## config.mk

```make
export PLATFORM = ihp-sg13g2
export DESIGN_NAME = irq_controller
export DESIGN_NICKNAME = d
export VERILOG_FILES = /design/src/rtl/irq_controller_pkg.sv /design/src/rtl/irq_sync_edge.sv /design/src/rtl/irq_controller.sv
export SDC_FILE = /design/constraint.sdc
export NUM_CORES = 1
export LEC_CHECK = 0
export ABC_AREA = 1
export BUFFER_PORTS_ARGS = -buffer_cell sg13g2_buf_4
export CAP_MARGIN = 15
export CORE_AREA = 17 17 80 83
export CTS_CLUSTER_SIZE = 8
export DETAILED_ROUTE_END_ITERATION = 8
export DIE_AREA = 0 0 97 100
export GPL_ROUTABILITY_DRIVEN = 0
export PLACE_DENSITY = 0.75
export SLEW_MARGIN = 5
export SYNTH_ARGS = -nofsm -noshare
export SYNTH_HDL_FRONTEND = slang
export SYNTH_SLANG_ARGS = --single-unit
export TNS_END_PERCENT = 30
```

## constraint.sdc

```tcl
create_clock -name clk -period 1.4 [get_ports clk]
set_input_delay 0.07 -clock clk [delete_from_list [all_inputs] [get_ports clk]]
set_output_delay 0.07 -clock clk [all_outputs]
set_load 0.1 [all_outputs]
```

## src/rtl/irq_controller_pkg.sv

```systemverilog
// Shared definitions for the interrupt front-end: FSM state encoding and vector width.
// Latency: not applicable (types, constants and a helper function only).
// Backpressure: not applicable.
package irq_controller_pkg;

    // FSM encoding, kept stable so state values are recognisable in waveforms
    localparam logic [1:0] ST_IDLE_ENC    = 2'b00;
    localparam logic [1:0] ST_ASSERT_ENC  = 2'b01;
    localparam logic [1:0] ST_SERVICE_ENC = 2'b10;

    typedef enum logic [1:0] {
        ST_IDLE    = ST_IDLE_ENC,
        ST_ASSERT  = ST_ASSERT_ENC,
        ST_SERVICE = ST_SERVICE_ENC
    } irq_state_t;

    // Vector width defaults to the processor data width
    localparam int IRQ_DATA_W = 16;

    // Width of a source index; a single source still needs one bit
    function automatic int idx_width(input int n);
        return (n > 1) ? $clog2(n) : 1;
    endfunction

endpackage

```

## src/rtl/irq_sync_edge.sv

```systemverilog
// One request line: 2-flop synchroniser, history flop and rising-edge detect.
// Latency: an input rise is seen on rise two edges later, for exactly one cycle.
// Backpressure: none; the edge pulse is lost unless the consumer latches it.
module irq_sync_edge (
    input  logic clk,
    input  logic rst,
    input  logic din,
    output logic rise
);

    logic sync1;
    logic sync2;
    logic prev;

    // Synchronise the asynchronous line, then keep one cycle of history for edge detection
    always_ff @(posedge clk or negedge rst) begin
        if (!rst) begin
            sync1 <= 1'b0;
            sync2 <= 1'b0;
            prev  <= 1'b0;
        end else begin
            sync1 <= din;
            sync2 <= sync1;
            prev  <= sync2;
        end
    end

    assign rise = sync2 & ~prev;

endmodule

```

## src/rtl/irq_controller.sv

```systemverilog
// Interrupt front-end: latches source edges as pending, masks, grants the lowest index.
// Latency: source rise to interrupt is 4 edges; interrupt drops the edge after fetch_ready.
// Backpressure: interrupt is held until fetch_ready; new grants wait for rti_done.
module irq_controller
    import irq_controller_pkg::*;
#(
    parameter int N_SRC = 4,
    parameter int W     = IRQ_DATA_W
) (
    input  logic             clk,
    input  logic             rst,
    input  logic [N_SRC-1:0] irq_src,
    input  logic             mask_we,
    input  logic [N_SRC-1:0] mask_wd,
    input  logic             fetch_ready,
    input  logic             rti_done,
    output logic             interrupt,
    output logic [W-1:0]     vector,
    output logic [N_SRC-1:0] pending,
    output logic             in_service
);

    localparam int IDX_W = idx_width(N_SRC);

    irq_state_t       state;
    irq_state_t       state_nxt;
    logic [N_SRC-1:0] rise;
    logic [N_SRC-1:0] mask;
    logic [N_SRC-1:0] eligible;
    logic [N_SRC-1:0] clr_vec;
    logic [IDX_W-1:0] grant_idx;
    logic [IDX_W-1:0] prio_idx;
    logic             accept;

    for (genvar i = 0; i < N_SRC; i++) begin : g_src
        irq_sync_edge u_sync (
            .clk  (clk),
            .rst  (rst),
            .din  (irq_src[i]),
            .rise (rise[i])
        );
    end

    assign eligible = pending & ~mask;
    assign accept   = (state == ST_ASSERT) && fetch_ready;

    // Fixed priority: scan downwards so the lowest eligible index is the last write
    always_comb begin
        prio_idx = '0;
        for (int i = N_SRC - 1; i >= 0; i--) begin
            if (eligible[i]) begin
                prio_idx = IDX_W'(i);
            end
        end
    end

    // One-hot clear of the granted source in the cycle the processor captures it
    always_comb begin
        clr_vec = '0;
        if (accept) begin
            clr_vec[grant_idx] = 1'b1;
        end
    end

    // Next-state: grant, hold until captured, then block until RTI retires
    always_comb begin
        state_nxt = state;
        case (state)
            ST_IDLE:    if (|eligible)  state_nxt = ST_ASSERT;
            ST_ASSERT:  if (fetch_ready) state_nxt = ST_SERVICE;
            ST_SERVICE: if (rti_done)   state_nxt = ST_IDLE;
            default:                    state_nxt = ST_IDLE;
        endcase
    end

    // State register, grant latch and registered outputs decoded from the next state
    always_ff @(posedge clk or negedge rst) begin
        if (!rst) begin
            state      <= ST_IDLE;
            grant_idx  <= '0;
            interrupt  <= 1'b0;
            in_service <= 1'b0;
        end else begin
            state      <= state_nxt;
            if (state == ST_IDLE && state_nxt == ST_ASSERT) begin
                grant_idx <= prio_idx;
            end
            interrupt  <= (state_nxt == ST_ASSERT);
            in_service <= (state_nxt == ST_SERVICE);
        end
    end

    // Pending and mask registers; a new edge wins over a same-cycle clear
    always_ff @(posedge clk or negedge rst) begin
        if (!rst) begin
            pending <= '0;
            mask    <= '0;
        end else begin
            pending <= (pending & ~clr_vec) | rise;
            if (mask_we) begin
                mask <= mask_wd;
            end
        end
    end

    assign vector = W'(grant_idx);

endmodule

```

Word level (Yosys, flattened, before mapping)
Index checks and enable logic that the tools add are counted.
{"block": "totals", "register_bits": 26, "input_bits": 13}
{"block": "classes", "n_lt_le_gt_ge": 2, "n_eq_ne": 4, "muxes": 11, "bitwise_logic": 13, "reduce_logical": 5}
{"cell": "$mux W2", "n": 7}
{"cell": "$and A4 B4 Y4", "n": 2}
{"cell": "$not A4 Y4", "n": 2}
{"cell": "$pmux W2 S3", "n": 1}
{"cell": "$and A1 B1 Y1", "n": 4}
{"cell": "$eq A2 B1 Y1 const B", "n": 2}
{"cell": "$eq A2 B2 Y1 const B", "n": 2}
{"cell": "$mux W4", "n": 1}
{"cell": "$not A1 Y1", "n": 4}
{"cell": "$or A4 B4 Y4", "n": 1}
{"cell": "$reduce_or A4 Y1", "n": 1}
{"cell": "$logic_and A1 B1 Y1", "n": 3}
{"cell": "$lt A2 B3 Y1 const B", "n": 1}
{"cell": "$demux W1 S2", "n": 1}
{"cell": "$ge A2 B1 Y1 const B", "n": 1}
{"cell": "$logic_not A2 Y1", "n": 1}
{"cell": "$mux W1", "n": 1}

Depth between registers and ports, before layout
Gate-level depths: netlist (run 1).
{"block": "logic_depth", "depth_word": 8, "ltp_mapped": 7, "depth_no_buf": 7}

Hierarchy
Synthesis (run 1) repeated with hierarchy kept, for this count alone.
{"block": "unflattened", "hier_cells": 100, "area_unflattened_um2": 1789.0}
{"module": "irq_controller", "instances": 1, "cells_per_inst": 80, "area_per_inst_um2": 1128.5, "seq_area_each_um2": 587.9}
{"module": "irq_sync_edge", "instances": 4, "cells_per_inst": 5, "area_per_inst_um2": 165.1, "seq_area_each_um2": 147.0}

Worst setup path before layout (run 1)
Ideal clock, no wire load.
{"block": "synth_timing", "path_kind": "reg2reg", "start": "register state[0]", "end": "register pending[2]", "t_arrival_ns": 0.861, "t_required_ns": 1.276, "path_slack_ns": 0.415, "path_stages_with_launch": 4, "path_buffers": 0, "cell_sequence": "dfrbpq_1 -> nand4_1 -> o21ai_1 -> nand2_1"}
{"block": "synth_via", "elab_chain_cells": 6}
{"item": "start, declared", "line_no": "irq_controller.sv:25", "source": "irq_state_t state;"}
{"item": "start signal, assigned", "line_no": "irq_controller.sv:84", "source": "state <= state_nxt;"}
{"item": "$eq A2 B1 Y1", "line_no": "irq_controller.sv:45", "source": "assign accept = (state == ST_ASSERT) && fetch_ready;"}
{"item": "$logic_and A1 B1 Y1", "line_no": "irq_controller.sv:45"}
{"item": "$mux W4", "line_no": "irq_controller.sv:60", "source": "if (accept) begin"}
{"item": "$not A4 Y4", "line_no": "irq_controller.sv:99", "source": "pending <= (pending & ~clr_vec) | rise;"}
{"item": "$and A4 B4 Y4", "line_no": "irq_controller.sv:99"}
{"item": "$or A4 B4 Y4", "line_no": "irq_controller.sv:99"}
{"item": "end signal, assigned", "line_no": "irq_controller.sv:99"}
{"item": "end, declared", "line_no": "irq_controller.sv:19", "source": "output logic [N_SRC-1:0] pending,"}
No other way between the ends.
A chain may end at the register's enable or synchronous reset.

Worst setup path in the final report (run 1)
{"block": "layout_timing", "start": "register in_service", "end": "output in_service"}
{"item": "start, declared", "line_no": "irq_controller.sv:20", "source": "output logic in_service"}
{"item": "start signal, assigned", "line_no": "irq_controller.sv:89", "source": "in_service <= (state_nxt == ST_SERVICE);"}
No word-level cell between the ends.

==> summary by stage, run 1 <==
Synthesis
In the synthesized netlist, the number of instances is 94. In this run the cell area of the synthesized design comes to 1740 sq um. The average cell area after synthesis is roughly 18 sq um. The number of distinct standard cells referenced by the synthesized netlist is 18.

For this run, the number of Yosys warnings is 1. Summing the sequential cell areas from Yosys gives 67.6% of the chip area. The synthesized design contains 24 register bits.

Critical path
The number of cells on the critical path is 1. The first element of the critical path is in_service$_DFF_PN0_. The setup check on the worst reg-to-reg path leaves a slack of 0.67 ns. The critical path goes through buf_4.

The maximum fanout encountered on the critical timing path is 5. The endpoint identified for the worst register-to-register timing path is grant_idx[0]$_DFFE_PN0P_. For this design, the slowest cell found on the critical path is sg13g2_dfrbpq_1. The sort of element at the start of the critical path is a flop. The required time of the critical path is roughly 1.3 ns. The startpoint identified for the worst register-to-register timing path is in_service$_DFF_PN0_. The data arrival at the endpoint of the critical path is 0.67 ns. The worst stage delay on the critical path is 0.27 ns.

The path depth of the worst reg2reg path is 5. The buffers plus inverters on the worst setup path is 1. The destination of the critical timing path is in_service. The cell family contributing the most delay on the critical path is flip-flops. The worst setup path is of the flop to output pin kind.

STA classifies the critical path endpoint as an output pin.

Finish
The post-route netlist has ~28% of its cells at a drive strength greater than 1. The net total in the final layout is 140. The finished cells cover 2150 sq um. The antenna diode instance count is 0. From synthesis to final layout, the design area changed by 23.9%.

Power
Power spread over the standard cell area amounts to about 1000 nW/um^2. The standby leakage power is 116 nW. Across the VDD grid, the largest voltage drop is about 6500 uV. The completed layout was analyzed and its total power is 2.09 mW.

Clocking
The clock tree synthesis step divided the H-tree into 2 levels. The sink count of the clock tree is 24. TritonCTS built the clock tree. The clock reaches the later pin of the worst-skew pair after ~0.19 ns. The clock root buffer master is sg13g2_buf_2. TritonCTS created 5 clock buffers. The clock-pin slew on the worst setup and hold paths is approximately 0.070 ns. The clock passes through at most 2 buffers.

Detailed routing
In the routed layout, each cell is associated on average with a via count of 5.04. The final layout contains routed wiring with a total length of approximately 2800 um. The final route contains 630 vias. The number of design rule violations left after detail routing is 0. The first detailed-routing pass ran for 4 iterations. The routed length per placed instance is around 23 um. The first routing iteration left 61 violations. The remaining number of nets flagged by the antenna check after routing is 0.

Timing
Static timing analysis puts the maximum clock frequency at 1.34 GHz. Summed over all failing endpoints, the final setup total negative slack is 0 ns. The post-layout worst setup margin is 0.655 ns. The final critical-path required period is 0.745 ns. The share of the clock period used by the worst path is ~53%. The transition time at the pin with the least slew margin is about 0.23 ns. The count of pins over their slew limit is 0. Setup repair after global routing left no endpoint under its margin. Setup violations remaining at the end of the flow were counted as 0.

The final number of hold-violating endpoints came to 0. In this run the tightest slew margin relative to its limit is 91.0%. The max-fanout violation count is 0. The clock arrives with 0.00721 ns of skew. The worst slack on hold paths is ~0.041 ns.

Global routing
The first global-routing pass estimated 4640 um of wire. Global routing consumed, over all layers together, between 4 and 5% of the routing resources. The final global-route overflow total is 0.

The number of antenna violations at the first check in global routing is 0. The maximum number of pins on one net before global-route repair is 9. The number of global-route vias before repair is roughly 690.

Placed design
Port buffering added 20 buffers. The post-DP HPWL is 2330 um. Timing analysis after detailed placement gives a worst setup slack of 0.659 ns. The placed instances occupy a cell area of 2040 sq um.

Min path
Counting instances, the worst hold path has a depth of 3. The worst min-delay path category is input port to flop.

Die
The height of the chip is around 100 um. After floorplanning, the core was sized to cover 3770 sq um. The width of the chip is 97 um. The effective utilization at floorplan is between 40% and 50%. The die covers 9700 sq um. The number of placement rows is 16. For this floorplan the total number of well-tap instances is 0.

For this design the top-level I/O count stands at 35.

Run status
The flow ran to the end, and the final reports show no timing, DRC or antenna violations.

Flow run
The count of maximum capacitance violations is 0.
## routing by layer
layer   global-route usage [%]  routed length (um)  part of all wire [%]  vias to the layer above
Metal5                       0                   0                     0                        -
Metal4                       0                 131                   4.6                        0
Metal3                    6.65                1200                    43                       16
Metal2                    13.3                1490                    53                      264
Metal1                       -                   -                     -                      350
## kinds of logic after synthesis
family / share of synthesized area, %
compound gates: 5.84
buf+inv: 10.2
flops: 67.6
other cells: 0.418
simple gates: 15.9
## repair_timing
action | 4_1_cts | 5_1_grt
gates resized for setup | 0 | 0
hold buffers | 4 | 0
setup buffers | 0 | 0
hold endpoints to repair | 4 | 0
## layout make-up
| type | count | area [sq um] |
|---|---|---|
| fill | 193 | 1620 |
| sequential | 24 | 1180 |
| multi-input combinational | 43 | 377 |
| timing repair buffer | 27 | 377 |
| tie | 14 | 102 |
| inverter | 12 | 76.2 |
| clock buffer | 5 | 45.4 |
## power breakdown
part / internal (mW) / total (mW) / switching, mW
clock network: 0.0714 / 0.197 / 0.126
logic: 0.195 / 0.758 / 0.563
registers: 1.06 / 1.14 / 0.0769
total: 1.33 / 2.09 / 0.766
## cells in the mapped netlist
| library cell | n | share of area [%] |
|---|---|---|
| sg13g2_nand2_1 | 14 | 5.8 |
| sg13g2_o21ai_1 | 9 | 4.7 |
| sg13g2_inv_1 | 8 | 2.5 |
| sg13g2_dfrbpq_1 | 24 | 68 |
| sg13g2_nand2_2 | 5 | 3.1 |
| sg13g2_nor2_1 | 1 | 0.42 |
| sg13g2_nand4_1 | 1 | 0.63 |
| sg13g2_nor2_2 | 1 | 0.63 |
| sg13g2_a22oi_1 | 1 | 0.62 |
| sg13g2_nor3_1 | 3 | 1.6 |
| sg13g2_buf_1 | 14 | 5.8 |
| sg13g2_inv_4 | 1 | 0.63 |
| sg13g2_tielo | 1 | 0.42 |
| sg13g2_nand3_1 | 2 | 1.0 |
| sg13g2_inv_2 | 3 | 1.3 |
| sg13g2_a21oi_1 | 1 | 0.52 |
| sg13g2_or2_1 | 1 | 0.52 |
| sg13g2_nand2b_1 | 4 | 2.1 |
## worst min path at each step
stage | from | slack, ns | to
detailed placement | irq_src[0] | 0.16 | g_src[0].u_sync.sync1$_DFF_PN0_
CTS | mask_wd[2] | 0.03 | mask[2]$_DFFE_PN0P_
global route | mask_wd[0] | 0.01 | mask[0]$_DFFE_PN0P_
global placement | irq_src[0] | 0.16 | g_src[0].u_sync.sync1$_DFF_PN0_
floorplan | irq_src[0] | 0.10 | g_src[0].u_sync.sync1$_DFF_PN0_
finish | mask_wd[3] | 0.04 | mask[3]$_DFFE_PN0P_
## through the flow
stage / std cells / utilization [%]
after global routing: 125 / 57.1
after global placement: 116 / 54.1
final: 125 / 57.1
after CTS: 125 / 57.1
after detailed placement: 116 / 54.1
after floorplan: 107 / -
## registers in the layout (all words and copies together) (netlist names)
name / flops
mask: 4
g_src.u_sync.prev: 4
pending: 4
state: 1
g_src.u_sync.sync2: 4
grant_idx: 2
in_service: 1
g_src.u_sync.sync1: 4
## layout by cell type, fill, tap and decap left out
cell / synthesis / layout
sg13g2_a21oi_1: 1 / 1
sg13g2_a22oi_1: 1 / 1
sg13g2_buf_1: 14 / 3
sg13g2_buf_2: 0 / 5
sg13g2_buf_4: 0 / 20
sg13g2_dfrbpq_1: 24 / 24
sg13g2_dlygate4sd3_1: 0 / 4
sg13g2_inv_1: 8 / 8
sg13g2_inv_2: 3 / 3
sg13g2_inv_4: 1 / 1
sg13g2_nand2_1: 14 / 14
sg13g2_nand2_2: 5 / 5
sg13g2_nand2b_1: 4 / 4
sg13g2_nand3_1: 2 / 2
sg13g2_nand4_1: 1 / 1
sg13g2_nor2_1: 1 / 1
sg13g2_nor2_2: 1 / 1
sg13g2_nor3_1: 3 / 3
sg13g2_o21ai_1: 9 / 9
sg13g2_or2_1: 1 / 1
sg13g2_tielo: 1 / 14
(Power assumes the default switching activity.)
==> inputs of run 2 (changes only) <==
clock period = 0.8 ns   (was 1.4 ns; I/O delays follow)
==> run 2 against run 1 <==
Against the previous run: critical path type is now flop to flop; sequential share of layout area decreased by 2.3 points; clock skew up 0.0014 ns; sequential cell count is the same; wire length rose by 0.39%; core utilization increased by 3.2 points; die area unchanged; power up 79%.
==> summary by stage, run 2 (synthesized netlist as in run 1, its figures left out) <==
Run status
The run finished with clean final reports.

Timing
The worst setup skew after layout came to 0.00862 ns (+0.00141 ns). The final number of hold-violating endpoints is 0 (unchanged). The max-fanout violation count is 0 (unchanged). The transition time at the pin with the least slew margin is 0.154 ns (-0.0727 ns).

The post-layout worst setup margin came to 0.0781 ns (-0.577 ns). The relative slew slack was 93.9% (+2.9 points). The worst slack on hold paths was 0.0235 ns (-0.0172 ns). The smallest clock period supported by the final layout is computed as 0.722 ns.

Of the available clock period, the critical path in the final layout requires between 90% and 100%. The fmax is 1.39 GHz. The setup violation total in the final timing report is 0 (unchanged). The sum of negative setup slack is 0 ns (unchanged). The count of pins over their slew limit came to 0 (unchanged).

Setup repair after global routing left no endpoint under its margin.

Placed design
The count of input and output buffers is 20 (unchanged). The post-DP HPWL came to 2180 um (-6.2%). The placement-stage worst setup slack is 0.107 ns (-0.552 ns).

Clocking
The source-to-sink clock delay at the later pin of the worst-skew pair is 0.20 ns (about the same). The buffer levels on the longest clock path is 2 (unchanged). The clock root buffer master is sg13g2_buf_2. The depth of the CTS H-tree is 2 (unchanged). The sink count of the clock tree was 24 (unchanged). The number of CTS-inserted buffers is 5 (unchanged). The clock-pin slew on the worst setup and hold paths is 0.07 ns (about the same).

TritonCTS built the clock tree.

Finish
The antenna diode instance count was 0 (unchanged). The fraction of final layout cells with drive strength greater than 1 is 33.1% (+5.1 points). The fill cell instance count of the final layout came to 194 (+0.52%). The core utilization of the finished layout is 60.2% (+3.2 points). Compared with the post-synthesis result, the final layout area differs by 30.8%.

The net total in the final layout was 145 (+3.6%). Leaving out fill and tap cells, the most frequent cells in the layout are 20 x sg13g2_buf_4, 17 x sg13g2_dfrbpq_1, 14 x sg13g2_nand2_1, 14 x sg13g2_tielo. The most common cell after layout, fill and taps aside is sg13g2_buf_4.

Die
The number of placement rows is 16 (unchanged). The height of the chip is 100 um (unchanged). The width of the chip came to 97 um (unchanged). The inserted tap cell count is 0 (unchanged). The area of the die came to 9700 sq um (unchanged). The effective utilization at floorplan was 46.1% (unchanged). The area inside the core boundary is 3770 sq um (unchanged). The number of primary I/O pins is 35 (unchanged).

Detailed routing
The via count is 640 (+1.6%). The ratio of routed vias to standard cells was 4.81 (-4.5%). The number of detailed-route iterations in the first pass is 4 (unchanged).

The sum of routed wire length over all layers came to 2830 um (+0.39%). The remaining number of nets flagged by the antenna check after routing is 0 (unchanged). The violation count after the first detailed-route iteration came to 28 (-54%). The number of design rule violations left after detail routing is 0 (unchanged). The routed length per placed instance was 21.3 um (-5.6%).

Critical path
The worst stage delay on the critical path is 0.23 ns (-0.04 ns). The most critical setup path has its startpoint at in_service$_DFF_PN0_. Among all stages on the critical path, the largest delay is contributed by sg13g2_dfrbpq_2. The required time of the critical path is 0.88 ns (-0.45 ns).

The kind of cell adding the most delay to the critical path is simple AND/OR/NAND/NOR gates. The maximum fanout encountered on the critical timing path is 5 (unchanged). The data arrival at the endpoint of the critical path is 0.81 ns (+0.14 ns). The critical path capture point type is a flop. The worst setup path is launched from a flop. The classification of the worst setup path is flop to flop. The worst register-to-register path begins at in_service$_DFF_PN0_. The buffers plus inverters on the worst setup path is 1 (unchanged).

Walking the worst path, the cells encountered are inv_4 > nand3_1 > nor3_1 > o21ai_1.

Global routing
The global routing usage summed across all routing layers is 4.67% (-0.067 points). The number of global-route vias before repair is 687 (-0.87%). The final global-route overflow total is 0 (unchanged).

The global-route wire length before repair is 4620 um (-0.62%). The maximum number of pins on one net before global-route repair came to 9 (unchanged). The number of antenna violations at the first check in global routing is 0 (unchanged).

Power
The standby leakage power is 110 nW (-5.0%). The highest ir drop seen on vdd is 14700 uV (+130%). The cell area power density is 1650 nW/um^2 (+70%).

Flow run
The count of maximum capacitance violations is 0 (unchanged).

Min path
The worst min-delay path category is input port to flop. The worst hold path startpoint is mask_we.
run 2: cell count changes in the layout (fill, tap and decap cells not counted), sizes merged:
cell / before / now
dlygate4sd3: 4 / 9
buf: 28 / 31
run 2: cell type report:
cell class	count	area, sq um	area share [%]
clock buffer	8	67.1	2.95
inverter	12	76.2	3.35
multi-input combinational	43	377	16.6
sequential	24	1190	52.3
tie	14	102	4.47
timing repair buffer	32	463	20.4
run 2: repair_timing:
| action | 4_1_cts | 5_1_grt |
|---|---|---|
| hold buffers | 7 | 2 |
| resized for setup | 0 | 0 |
| hold endpoints to repair | 7 | 2 |
| setup buffers | 0 | 0 |
run 2: report_power, final:
| part | internal [mW] | switching [mW] |
|---|---|---|
| combinational | 0.357 | 0.957 |
| clock | 0.167 | 0.241 |
| sequential | 1.88 | 0.142 |
| total | 2.41 | 1.34 |
run 2: final timing paths:
check / end / slack [ns] / cells after the start
min: mask[3]$_DFFE_PN0P_ / 0.02 / 2
min reg2reg: g_src[1].u_sync.sync2$_DFF_PN0_ / 0.20 / 0
min in group asynchronous: mask[3]$_DFFE_PN0P_ / 0.04 / 1
max: pending[1]$_DFF_PN0_ / 0.08 / 4
max in group asynchronous: mask[1]$_DFFE_PN0P_ / 0.55 / 2
max reg2reg: pending[1]$_DFF_PN0_ / 0.08 / 4
run 2: worst reg2reg max path, stage delays in order (launching register included):
cell and delay [ns]:
sg13g2_dfrbpq_2 0.23, sg13g2_inv_4 0.03, sg13g2_nand3_1 0.12, sg13g2_nor3_1 0.15, sg13g2_o21ai_1 0.08
run 2: through the flow:
step / cell area [sq um] / cells / power (mW)
2_1_floorplan: 1850 / 107 / 3.00
3_3_place_gp: 2060 / 116 / 3.32
3_5_place_dp: 2060 / 116 / 3.34
4_1_cts: 2240 / 131 / 3.76
5_1_grt: 2270 / 133 / 3.91
6_report: 2270 / 133 / 3.75
run 2: metal layers:
metal	global-route usage, %	vias to the layer above	wire length [um]
Metal1	-	362	-
Metal4	0	0	28
Metal3	6.87	6	1210
Metal5	0	-	0
Metal2	12.7	272	1590
